===== config.mk =====
export PLATFORM = asap7
export DESIGN_NAME = weight_ser_tx
export DESIGN_NICKNAME = d
export VERILOG_FILES = /design/src/rtl/weight_ser_tx_pkg.sv /design/src/rtl/weight_tx_shifter.sv /design/src/rtl/weight_ser_tx.sv
export SDC_FILE = /design/constraint.sdc
export NUM_CORES = 1
export LEC_CHECK = 0
export BUFFER_PORTS_ARGS = -buffer_cell BUFx2_ASAP7_75t_R
export CORE_AREA = 1 1 7.9 8.1
export CORNER = BC
export DETAILED_ROUTE_END_ITERATION = 7
export DIE_AREA = 0 0 8.9 9.1
export PLACE_DENSITY = 0.84
export SKIP_CTS_REPAIR_TIMING = 1
export SYNTH_ARGS = -nofsm -noshare
export SYNTH_HDL_FRONTEND = slang
export SYNTH_HIERARCHICAL = 1
export SYNTH_MINIMUM_KEEP_SIZE = 0
export SYNTH_SLANG_ARGS = --single-unit
export TNS_END_PERCENT = 10

===== constraint.sdc =====
# times in ps, capacitances in fF
create_clock -name CLK -period 518 [get_ports CLK]
set_input_delay 51.8 -clock CLK [delete_from_list [all_inputs] [get_ports CLK]]
set_output_delay 51.8 -clock CLK [all_outputs]
set_load 3 [all_outputs]

===== src/rtl/weight_ser_tx_pkg.sv =====
// Shared constants and state encoding for the serial weight transmitter.
package weight_ser_tx_pkg;
  localparam int         TX_LENGTH       = 16;
  localparam int         TX_MAX_FEATURES = 15;
  localparam int         TX_IDX_WIDTH    = 4;
  localparam logic [7:0] HDR_TAG         = 8'hA5;

  typedef enum logic [1:0] {IDLE, PRIME, SHIFT, DONE} tx_state_e;
endpackage


===== src/rtl/weight_tx_shifter.sv =====
// LENGTH-bit parallel-in/serial-out register, LSB first, with bit counter
// and flags for the read-ahead point (LENGTH-2) and the last bit (LENGTH-1).
module weight_tx_shifter #(
  parameter int LENGTH = 16
) (
  input  logic              i_clk,
  input  logic              i_rst,
  input  logic              i_load,
  input  logic              i_shift,
  input  logic [LENGTH-1:0] i_data,
  output logic              o_bit,
  output logic              o_pre_last,
  output logic              o_last
);
  localparam int BW = $clog2(LENGTH);

  logic [LENGTH-1:0] r_sh;
  logic [BW-1:0]     r_cnt;

  // Load restarts the count; shift moves the next bit into position 0.
  always_ff @(posedge i_clk) begin
    if (i_rst) begin
      r_sh  <= '0;
      r_cnt <= '0;
    end else if (i_load) begin
      r_sh  <= i_data;
      r_cnt <= '0;
    end else if (i_shift) begin
      r_sh  <= r_sh >> 1;
      r_cnt <= r_cnt + BW'(1);
    end
  end

  assign o_bit      = r_sh[0];
  assign o_pre_last = (r_cnt == BW'(LENGTH-2));
  assign o_last     = (r_cnt == BW'(LENGTH-1));
endmodule


===== src/rtl/weight_ser_tx.sv =====
// Serial weight transmitter: reads feat+1 words (highest index first) from a
// 1-cycle synchronous memory and shifts them out LSB first with no gaps.
// The next word is read at bit LENGTH-2 so it is loaded exactly at bit LENGTH-1.
// Optional: define WEIGHT_TX_HEADER_EN to prefix the frame with {A5, 0, feat}.
module weight_ser_tx
  import weight_ser_tx_pkg::*;
#(
  parameter int LENGTH       = TX_LENGTH,
  parameter int MAX_FEATURES = TX_MAX_FEATURES,
  parameter int IDX_WIDTH    = TX_IDX_WIDTH
) (
  input  logic                 CLK,
  input  logic                 RST,
  input  logic                 start,
  input  logic [IDX_WIDTH-1:0] feat,
  output logic                 rd_en,
  output logic [IDX_WIDTH-1:0] rd_addr,
  input  logic [LENGTH-1:0]    rd_data,
  output logic                 S_out,
  output logic                 tx_valid,
  output logic                 busy,
  output logic                 done_tx
);
  tx_state_e            r_state, w_state_nxt;
  logic [IDX_WIDTH-1:0] r_widx, r_addr, w_rd_idx, w_feat_cl;
  logic                 w_rd_req, w_load, w_shift, w_latch, w_widx_dec;
  logic                 w_sh_bit, w_pre_last, w_last, w_in_hdr;
  logic [LENGTH-1:0]    w_ld_data;

  // Widen before comparing so the clamp stays meaningful for any IDX_WIDTH.
  assign w_feat_cl = ({1'b0, feat} > (IDX_WIDTH+1)'(MAX_FEATURES)) ?
                     IDX_WIDTH'(MAX_FEATURES) : feat;

`ifdef WEIGHT_TX_HEADER_EN
  logic                 r_hdr;
  logic [IDX_WIDTH-1:0] r_feat_q;

  // Header flag is set for the first word of every frame.
  always_ff @(posedge CLK) begin
    if (RST) begin
      r_hdr    <= 1'b0;
      r_feat_q <= '0;
    end else if (w_latch) begin
      r_hdr    <= 1'b1;
      r_feat_q <= w_feat_cl;
    end else if (r_state == SHIFT && w_last) begin
      r_hdr    <= 1'b0;
    end
  end

  assign w_in_hdr  = r_hdr;
  assign w_ld_data = (r_state == PRIME) ?
                     {HDR_TAG, {(LENGTH-8-IDX_WIDTH){1'b0}}, r_feat_q} : rd_data;
`else
  assign w_in_hdr  = 1'b0;
  assign w_ld_data = rd_data;
`endif

  // Next state, read requests and shifter control.
  always_comb begin
    w_state_nxt = r_state;
    w_rd_req    = 1'b0;
    w_rd_idx    = r_widx;
    w_load      = 1'b0;
    w_shift     = 1'b0;
    w_latch     = 1'b0;
    w_widx_dec  = 1'b0;
    unique case (r_state)
      IDLE: if (start) begin
        w_latch     = 1'b1;
        w_state_nxt = PRIME;
`ifndef WEIGHT_TX_HEADER_EN
        w_rd_req    = 1'b1;
        w_rd_idx    = w_feat_cl;
`endif
      end
      PRIME: begin
        w_load      = 1'b1;
        w_state_nxt = SHIFT;
      end
      SHIFT: begin
        w_shift = 1'b1;
        if (w_pre_last) begin
          if (w_in_hdr) begin
            w_rd_req = 1'b1;
          end else if (r_widx != '0) begin
            w_rd_req = 1'b1;
            w_rd_idx = r_widx - IDX_WIDTH'(1);
          end
        end
        if (w_last) begin
          w_shift = 1'b0;
          if (w_in_hdr) begin
            w_load = 1'b1;
          end else if (r_widx != '0) begin
            w_load     = 1'b1;
            w_widx_dec = 1'b1;
          end else begin
            w_state_nxt = DONE;
          end
        end
      end
      DONE: w_state_nxt = IDLE;
      default: w_state_nxt = IDLE;
    endcase
  end

  // State, word index and last read address.
  always_ff @(posedge CLK) begin
    if (RST) begin
      r_state <= IDLE;
      r_widx  <= '0;
      r_addr  <= '0;
    end else begin
      r_state <= w_state_nxt;
      if (w_latch)         r_widx <= w_feat_cl;
      else if (w_widx_dec) r_widx <= r_widx - IDX_WIDTH'(1);
      if (w_rd_req)        r_addr <= w_rd_idx;
    end
  end

  weight_tx_shifter #(.LENGTH(LENGTH)) u_shifter (
    .i_clk      (CLK),
    .i_rst      (RST),
    .i_load     (w_load),
    .i_shift    (w_shift),
    .i_data     (w_ld_data),
    .o_bit      (w_sh_bit),
    .o_pre_last (w_pre_last),
    .o_last     (w_last)
  );

  assign rd_en    = w_rd_req & ~RST;
  assign rd_addr  = rd_en ? w_rd_idx : r_addr;
  assign S_out    = (r_state == SHIFT) & w_sh_bit;
  assign tx_valid = (r_state == SHIFT);
  assign busy     = (r_state != IDLE);
  assign done_tx  = (r_state == DONE);
endmodule


==> results of run 1 <==
worst max-delay path by stage:
stage | from | endpoint | slack [ps] | depth (start not counted)
after floorplan | u_shifter/r_cnt[0] | rd_addr[0] | 264 | 7
after global placement | r_state[1] | u_shifter/r_cnt[3] | 228 | 5
after detailed placement | r_state[1] | u_shifter/r_cnt[3] | 224 | 5
after CTS | u_shifter/r_cnt[0] | rd_addr[3] | 197 | 8
after global routing | u_shifter/r_cnt[0] | rd_addr[3] | 184 | 8
final | u_shifter/r_cnt[0] | rd_addr[3] | 196 | 8
registers in the layout, summed over array words and instances (netlist names):
name,cells
u_shifter/r_sh,16
r_addr,4
r_widx,4
u_shifter/r_cnt,4
r_state,2
worst max-delay path, stage by stage (launching register included):
cell      delay [ps]
DFFHQNx1          51
INVx1             23
OR4x1             29
INVx1             12
INVx1             15
OR5x1             49
NAND2x2           22
AOI21x1           10
BUFx2             18
power groups by stage:
stage	registers (mW)	logic, mW	clock network (mW)
after detailed placement	0.108	0.0625	0
final	0.105	0.0627	0.0889
after CTS	0.105	0.0627	0.0893
after floorplan	0.106	0.0581	0
after global placement	0.108	0.0619	0
after global routing	0.105	0.0655	0.0921
layer usage:
layer | routed length, µm | track usage (%) | vias to the layer above | part of all wire [%]
M7 | 0 | 0 | - | 0
M6 | 0 | 0 | 0 | 0
M5 | 19 | 2.93 | 0 | 4.2
M4 | 41 | 2.93 | 24 | 9.0
M3 | 217 | 14.1 | 93 | 48
M2 | 177 | 16.0 | 1051 | 39
M1 | - | - | 822 | -
Yosys cell counts:
master | instances | area share [%]
AO21x1 | 6 | 1.9
OR4x2 | 1 | 0.42
AND5x1 | 1 | 0.42
BUFx12f | 1 | 0.94
DFFHQNx1 | 30 | 31
BUFx2 | 3 | 0.78
NAND2x1 | 23 | 7.2
XNOR2x1 | 1 | 0.63
AND4x2 | 1 | 0.42
NAND2x2 | 2 | 1.0
OR2x2 | 1 | 0.31
AND3x1 | 19 | 5.9
OA222x2 | 1 | 0.63
BUFx3 | 6 | 1.9
INVx4 | 1 | 0.31
AO31x2 | 3 | 2.5
OA21x2 | 21 | 7.7
XNOR2x2 | 1 | 0.57
XOR2x2 | 1 | 0.57
INVx1 | 30 | 4.7
AND2x2 | 19 | 5.9
OR3x1 | 2 | 0.63
NOR2x1 | 6 | 1.9
OAI21x1 | 2 | 0.83
OR4x1 | 6 | 2.2
BUFx6f | 5 | 2.6
AOI21x1 | 5 | 2.1
AO32x1 | 2 | 0.83
OR5x1 | 3 | 1.3
AOI211x1 | 7 | 4.4
INVx2 | 1 | 0.21
OA211x2 | 16 | 6.7
BUFx4f | 1 | 0.42
logic make-up (layout without fill, tap and decap cells):
logic type / after synthesis / after routing / synth area share, %
buf+inv: 48 / 71 / 11.8
flops: 30 / 30 / 31.3
simple gates: 84 / 84 / 27.6
xor+xnor: 3 / 3 / 1.77
compound gates: 63 / 63 / 27.5
stage by stage:
stage	utilization [%]	cell area, µm²	hold WS (ps)
final	64.5	31.0	25.8
after global routing	64.5	31.0	23.7
after CTS	64.5	31.0	25.1
after detailed placement	62.1	29.9	47.7
after global placement	62.1	29.9	47.2
after floorplan	-	28.0	44.7
layout make-up:
type,count,area share (%)
Timing Repair Buffer,31,7.28
Multi-Input combinational cell,150,51.2
Tap cell,52,4.88
Clock buffer,8,3.71
Inverter,32,4.70
Sequential cell,30,28.2
==> qor.yml, run 1 <==
floorplan:
  die-area_um2: 81.0
  die_width_um: 8.90
  die_h_um: 9.10
  core_area_um2: 48.1
  rows: 26
  ioPinCount: 32
  initial_utilization_pct: 58.1
cells_and_area:
  nNetsFinal: 273
  multiInputGateArea_um2: 15.9
  num-fill-cells: 265
  register_area_um2: 8.75
  drive_above_1_share_pct: 43.0
  antenna_cells: 0
  instances_no_fill: 303
  mostFrequentLayoutCell: "BUFx2"
  layout_common_cells: "BUFx2, INVx1, DFFHQNx1"
  area_growth_pct: 11.0
detailed_routing:
  ant_nets: 0
  vias_per_cell: 6.57
  drt_iter0_drc: 28
  drc: 0
  vias: 1990
  wire_per_inst_um: 1.50
  drt-total-wl_um: 455
  dr.pass1.iters: 3
worst_setup_path:
  endpoint_kind: "output port"
  rr_endpoint: "u_shifter/r_cnt[3]"
  cp.required_ps: 466
  worst-setup-path-type: "flop to output port"
  critPathMaxFanout: 6
  r2r_start: "r_state[1]"
  arrival_ps: 270
  reg2regPathDepth: 5
  r2r_slack_ps: 224
  startpoint_type: "flop"
clock_network:
  cts_buffer_depth: 2
  cts_max_level: 2
  cts_buffers: 5
  cts_root_buf: "BUFx2"
  cts.sinks: 30
  clk_pin_slew_ps: 23
  cts_tree: "built"
  clk_latency_ps: 37
power:
  finalPower_uw: 257
  clkPwrFrac_pct: 34.7
  comb_power_share_pct: 24.4
  vdd_drop_max_mv: 2.34
  cellPowerDensity_mw_per_mm2: 8270
  p_int_uw: 187
  switching_share_pct: 27.1
  seq_power_share_pct: 40.9
  leakagePower_nw: 19.5
  switchingPower_uw: 69.7
placed_design:
  place.gp.congestion: 0.512
  preCtsSetupSlack_ps: 224
  port_buffers: 31
  dp_hpwl_um: 326
  numPlacedInstances: 295
timing:
  fmax_ghz: 3.11
  finClkSkew_ps: 3.09
  slew_headroom_pct: 32.8
  finalSetupViolCount: 0
  fin_ws_ps: 196
  finalCritPeriodShare_pct: 62.1
  hold_viol: 0
  fin_crit_ps: 322
  fin_setup_tns_ps: 0
  drv_slew: 0
  tightestPinTransition_ps: 215
  rsz0062_at_grt: "false"
worst_hold_path:
  min_delay_worst_endpoint: "u_shifter/r_sh[15]"
  hold_class: "input pin to flop"
  worstHoldPathCells: 3
  hold_start: "rd_data[15]"
logic_synthesis:
  synth-seq-cells: 30
  netlist_instances: 228
  syn-cell-area_um2: 28.0
  ys_seq_area_share_pct: 31.3
  ys_types: 33
  syn_nets: 251
  ys.warnings.count: 33
  syn_avg_cell_area_um2: 0.123
job:
  cap_violations: 0
grt:
  grt_overflow_total: 0
  grt_pass1_wl_um: 760
  grt_pass1_vias: 1837
  grt_max_degree: 37
  grtUsageTotal_pct: 7.36
run_status:
  outcome: "complete, no violations"
No activity file was read; power rests on OpenSTA's default activity.
==> run 2: changes to the inputs <==
Settings changed: CORE_AREA 1 1 7.9 8.1 to 1 1 8.5 8.7, DIE_AREA 0 0 8.9 9.1 to 0 0 9.5 9.7, PLACE_DENSITY 0.84 to 0.76.
Clock period 518 ps to 290 ps, I/O delays scaled along.
==> run 2 against run 1 <==
Against the previous run:
- sequential cell count is the same
- final cell count grew 2.6%
- worst setup slack lost 190 ps
- critical path depth is the same
- total power grew 65%
- worst hold slack lost 21 ps
- register-to-register slack lost 180 ps
- highest routed layer unchanged
==> qor.yml, run 2 (synthesis gave the netlist of run 1 again) <==
clock_network:
  cts_max_level: 2  # unchanged
  cts_buffer_depth: 2  # unchanged
  clk_latency_ps: 36  # about the same
  cts.sinks: 30  # unchanged
  clk_pin_slew_ps: 21  # about the same
  cts_root_buf: "BUFx2"
  cts_buffers: 5  # unchanged
  cts_tree: "built"
worst_setup_path:
  critPathMaxFanout: 8  # +2
  arrival_ps: 252  # -18 ps
  endpoint_kind: "output port"
  worst-setup-path-type: "flop to output port"
  crit_slowest_cell: "DFFHQNx1"
  cp.required_ps: 261  # -205 ps
  startpoint: "u_shifter/r_cnt[0]"
  critPathBufInv: 4  # unchanged
  crit_family: "simple AND/OR/NAND/NOR gates"
  startpoint_type: "flop"
  r2r_start: "u_shifter/r_cnt[0]"
  worstPathCellList: "INVx1 -> OR4x1 -> INVx1 -> INVx1 -> OR4x2 -> OA21x2 -> AOI21x1 -> BUFx2"
  crit_top_cell: "INVx1"
  cp_slowest_stage_delay_ps: 44  # -7 ps
placed_design:
  numPlacedInstances: 303  # +2.7%
  port_buffers: 31  # unchanged
  dp_hpwl_um: 330  # +1.1%
  preCtsSetupSlack_ps: 41.6  # -183 ps
  place.gp.congestion: 0.540  # +5.4%
  placed_area_um2: 30.4  # +1.6%
run_status:
  outcome: "complete, no violations"
detailed_routing:
  vias: 1983  # -0.35%
  vias_per_cell: 6.38  # -2.9%
  wl_m4_um: 31  # -24%
  wl_m3_um: 214  # -1.4%
  drt_iter0_drc: 46  # +64%
  drt-total-wl_um: 462  # +1.5%
  wire_per_inst_um: 1.49  # -1.1%
  dr.pass1.iters: 2  # -1
  ant_nets: 0  # unchanged
  wl_m2_um: 193  # +9.0%
  drc: 0  # unchanged
power:
  vdd_drop_max_mv: 2.82  # +21%
  finalPower_uw: 424  # +65%
  clkPwrFrac_pct: 29.3  # -5.4 points
  p_int_uw: 303  # +62%
  switching_share_pct: 28.5  # +1.3 points
  comb_power_share_pct: 26.9  # +2.5 points
  switchingPower_uw: 121  # +73%
  leakagePower_nw: 19.8  # +1.5%
  cellPowerDensity_mw_per_mm2: 13500  # +64%
  seq_power_share_pct: 43.8  # +2.9 points
cells_and_area:
  final_area_um2: 31.3  # +0.75%
  drive_above_1_share_pct: 43.9  # +0.89 points
  nNetsFinal: 278  # +1.8%
  layout_common_cells: "BUFx2, INVx1, DFFHQNx1"
  area_growth_pct: 11.8
  fin_util_pct: 55.5  # -9.0 points
  antenna_cells: 0  # unchanged
  instances_no_fill: 311  # +2.6%
  largest_reg_flops: 16  # unchanged
  mostFrequentLayoutCell: "BUFx2"
  regMostFlops: "u_shifter/r_sh"
timing:
  fin_setup_tns_ps: 0  # unchanged
  finalCritPeriodShare_pct: 96.7
  hold_viol: 0  # unchanged
  fin_ws_ps: 9.49  # -187 ps
  finClkSkew_ps: 2.46  # -0.627 ps
  slew_headroom_pct: 66.1  # +33 points
  fin_crit_ps: 281
  fmax_ghz: 3.56
  drv_slew: 0  # unchanged
  finalSetupViolCount: 0  # unchanged
  hold_slack_ps: 4.99  # -20.8 ps
  tightestPinTransition_ps: 109  # -106 ps
worst_hold_path:
  hold_class: "input pin to flop"
  hold_start: "rd_data[15]"
floorplan:
  ioPinCount: 32  # unchanged
  die-area_um2: 92.2  # +14%
  die_width_um: 9.50  # +6.7%
  core_area_um2: 56.3  # +17%
  die_h_um: 9.70  # +6.6%
  rows: 28  # +7.7%
  initial_utilization_pct: 49.6  # -8.4 points
grt:
  grt_pass1_vias: 1887  # +2.7%
  grtUsageTotal_pct: 6.51  # -0.84 points
  grt_overflow_total: 0  # unchanged
  grt_max_degree: 37  # unchanged
  grt_pass1_wl_um: 788  # +3.7%
job:
  cap_violations: 0  # unchanged
-- run 2: cell count changes in the layout (fill, tap and decap cells not counted) --
cell | previous run | this run
BUFx4f | 1 | 0
BUFx12 | 1 | 2
BUFx3 | 0 | 5
BUFx24 | 1 | 0
-- run 2: area by class of cell --
cell class	count	area [µm²]
fill	315	25.1
clock buffer	7	0.831
multi-input combinational	150	15.9
tap	56	1.63
timing repair buffer	36	2.70
inverter	32	1.46
sequential	30	8.75
-- run 2: worst reg2reg max path: stages, from the launching register on --
cell      delay, ps
DFFHQNx1         43
BUFx3            19
OR4x1            25
INVx1             9
INVx1             8
OR4x1            32
OAI21x1          29
INVx4            26
OA211x2          34
OA21x2           17
-- run 2: layer usage --
layer | part of all wire, % | track usage, % | vias up
M4 | 6.7 | 1.94 | 26
M2 | 42 | 15.3 | 1039
M3 | 46 | 11.8 | 87
M6 | 0 | 0 | 0
M7 | 0 | 0 | -
M5 | 5.0 | 2.96 | 0
M1 | - | - | 831
-- run 2: power groups by stage --
stage | sequential (mW) | combinational [mW] | clock, mW
floorplan | 0.189 | 0.104 | 0
global placement | 0.192 | 0.113 | 0
detailed placement | 0.192 | 0.113 | 0
CTS | 0.186 | 0.114 | 0.126
global route | 0.186 | 0.120 | 0.130
finish | 0.186 | 0.114 | 0.124
-- run 2: path summary, 6_finish.rpt --
kind	to	slack, ps	depth (start not counted)
worst max-delay path	rd_addr[2]	9	8
worst min-delay path	u_shifter/r_sh[15]	5	3
worst max register to register	u_shifter/r_sh[14]	48	9
worst min register to register	u_shifter/r_sh[15]	48	2
==> run 3: changes to the inputs <==
Settings changed: HOLD_SLACK_MARGIN from default to 5.0.
==> run 3 against run 2 <==
Against the previous run:
- clock skew about the same
- worst setup slack improved by 0.35 ps
- sequential share of layout area decreased by 0.065 points
- critical endpoint unchanged
- wire length decreased by 0.22%
- register-to-register slack about the same
- non-clock buffer count increased by 1
- sequential power about the same
- first-iteration DRC count decreased by 2.2%
- combinational power about the same
- largest power group unchanged
- via count increased by 0.61%
==> qor.yml, run 3 (synthesis gave the netlist of run 1 again) <==
run_status:
  outcome: "complete, no violations"
worst_setup_path:
  r2r_start: "u_shifter/r_cnt[0]"
  cp.required_ps: 261  # about the same
  startpoint_type: "flop"
  critPathMaxFanout: 8  # unchanged
  endpoint_kind: "output port"
  worst-setup-path-type: "flop to output port"
  reg2regPathDepth: 9  # unchanged
  arrival_ps: 251  # about the same
  r2r_slack_ps: 48  # about the same
  rr_endpoint: "u_shifter/r_sh[14]"
grt:
  grt_pass1_wl_um: 788  # unchanged
  grt_pass1_vias: 1887  # unchanged
  grt_max_degree: 37  # unchanged
  grtUsageTotal_pct: 6.51  # unchanged
  grt_overflow_total: 0  # unchanged
timing:
  finalSetupViolCount: 0  # unchanged
  hold_viol: 0  # unchanged
  fmax_ghz: 3.57  # +0.12%
  finalCritPeriodShare_pct: 96.6  # -0.12 points
  drv_slew: 0  # unchanged
  fin_setup_tns_ps: 0  # unchanged
  slew_headroom_pct: 66.2  # +0.13 points
  fin_crit_ps: 280  # -0.348 ps
  tightestPinTransition_ps: 108  # -0.430 ps
  hold_slack_ps: 8.34  # +3.35 ps
  finClkSkew_ps: 2.43  # -0.0296 ps
cells_and_area:
  area_growth_pct: 12.1
  antenna_cells: 0  # unchanged
  nNetsFinal: 279  # +0.36%
  regMostFlops: "u_shifter/r_sh"
  largest_reg_flops: 16  # unchanged
  layout_common_cells: "BUFx2, INVx1, DFFHQNx1"
  drive_above_1_share_pct: 44.1  # +0.22 points
  mostFrequentLayoutCell: "BUFx2"
  final_area_um2: 31.3  # +0.23%
worst_hold_path:
  hold_start: "feat[3]"
  hold_class: "input pin to flop"
  min_delay_worst_endpoint: "r_widx[3]"
  worstHoldPathCells: 2  # -1
detailed_routing:
  drc: 0  # unchanged
  wl_m2_um: 191  # -1.0%
  vias_per_cell: 6.39  # +0.28%
  ant_nets: 0  # unchanged
  drt-total-wl_um: 461  # -0.22%
  vias: 1995  # +0.61%
  dr.pass1.iters: 2  # unchanged
  wl_m4_um: 32  # +3.2%
  top_layer: "M5"
  drt_iter0_drc: 45  # -2.2%
  wl_m3_um: 213  # -0.47%
  wire_per_inst_um: 1.48  # -0.54%
floorplan:
  die_width_um: 9.50  # unchanged
  ioPinCount: 32  # unchanged
  die-area_um2: 92.2  # unchanged
  die_h_um: 9.70  # unchanged
  rows: 28  # unchanged
  initial_utilization_pct: 49.6  # unchanged
  core_area_um2: 56.3  # unchanged
clock_network:
  clk_latency_ps: 36  # about the same
  cts.sinks: 30  # unchanged
  cts_buffer_depth: 2  # unchanged
  cts_tree: "built"
  clk_pin_slew_ps: 21  # about the same
  cts_max_level: 2  # unchanged
  cts_root_buf: "BUFx2"
  cts_buffers: 5  # unchanged
power:
  leakagePower_nw: 19.8  # +0.22%
  vdd_drop_max_mv: 2.82  # about the same
  finalPower_uw: 424  # about the same
  cellPowerDensity_mw_per_mm2: 13500  # -0.21%
job:
  cap_violations: 0  # unchanged
placed_design:
  placed_area_um2: 30.4  # unchanged
  place.gp.congestion: 0.540  # unchanged
  port_buffers: 31  # unchanged
  dp_hpwl_um: 330  # unchanged
## run 3: changes by cell type in the layout (fill, tap and decap cells not counted), sizes merged
cell / delta
BUF: +1
## run 3: worst max-delay path, stage by stage (launching register included)
cell      delay (ps)
DFFHQNx1          44
INVx1             19
OR4x1             29
INVx1             12
INVx1             15
OR4x2             44
OA21x2            23
AOI21x1            9
BUFx2             17
## run 3: worst max-delay path by stage
| stage | startpoint | to | slack (ps) | depth (start not counted) |
|---|---|---|---|---|
| finish | u_shifter/r_cnt[0] | rd_addr[2] | 10 | 8 |
| detailed placement | u_shifter/r_cnt[0] | rd_addr[0] | 42 | 8 |
| CTS | u_shifter/r_cnt[0] | rd_addr[0] | -3 | 8 |
| global placement | u_shifter/r_cnt[0] | rd_addr[0] | 44 | 8 |
| floorplan | u_shifter/r_cnt[1] | u_shifter/r_sh[14] | 58 | 11 |
| global route | u_shifter/r_cnt[0] | rd_addr[2] | -0.2 | 8 |
## run 3: area by class of cell
cell class / instances / area, µm²
flip-flops and latches: 30 / 8.75
repair buffers: 37 / 2.77
well taps: 56 / 1.63
multi-input cells: 150 / 15.9
clock buffers: 7 / 0.831
fillers: 313 / 25.0
inverters: 32 / 1.46
## run 3: power by group
group / switching (mW) / internal [mW] / total, mW
registers: 0.0114 / 0.174 / 0.186
clock network: 0.0543 / 0.0695 / 0.124
logic: 0.0547 / 0.0595 / 0.114
total: 0.120 / 0.303 / 0.424
## run 3: layer usage
layer,up-vias,track usage (%)
M1,833,-
M2,1039,15.3
M3,97,11.8
M4,26,1.94
M5,0,2.96
M6,0,0
M7,-,0
## run 3: metrics by stage
step	utilization, %	setup slack, ps	std cells
6_report	55.6	9.83	312
5_1_grt	55.6	-0.235	312
4_1_cts	55.4	-2.92	310
3_5_place_dp	53.9	41.6	303
3_3_place_gp	53.9	43.7	303
2_1_floorplan	-	58.3	228
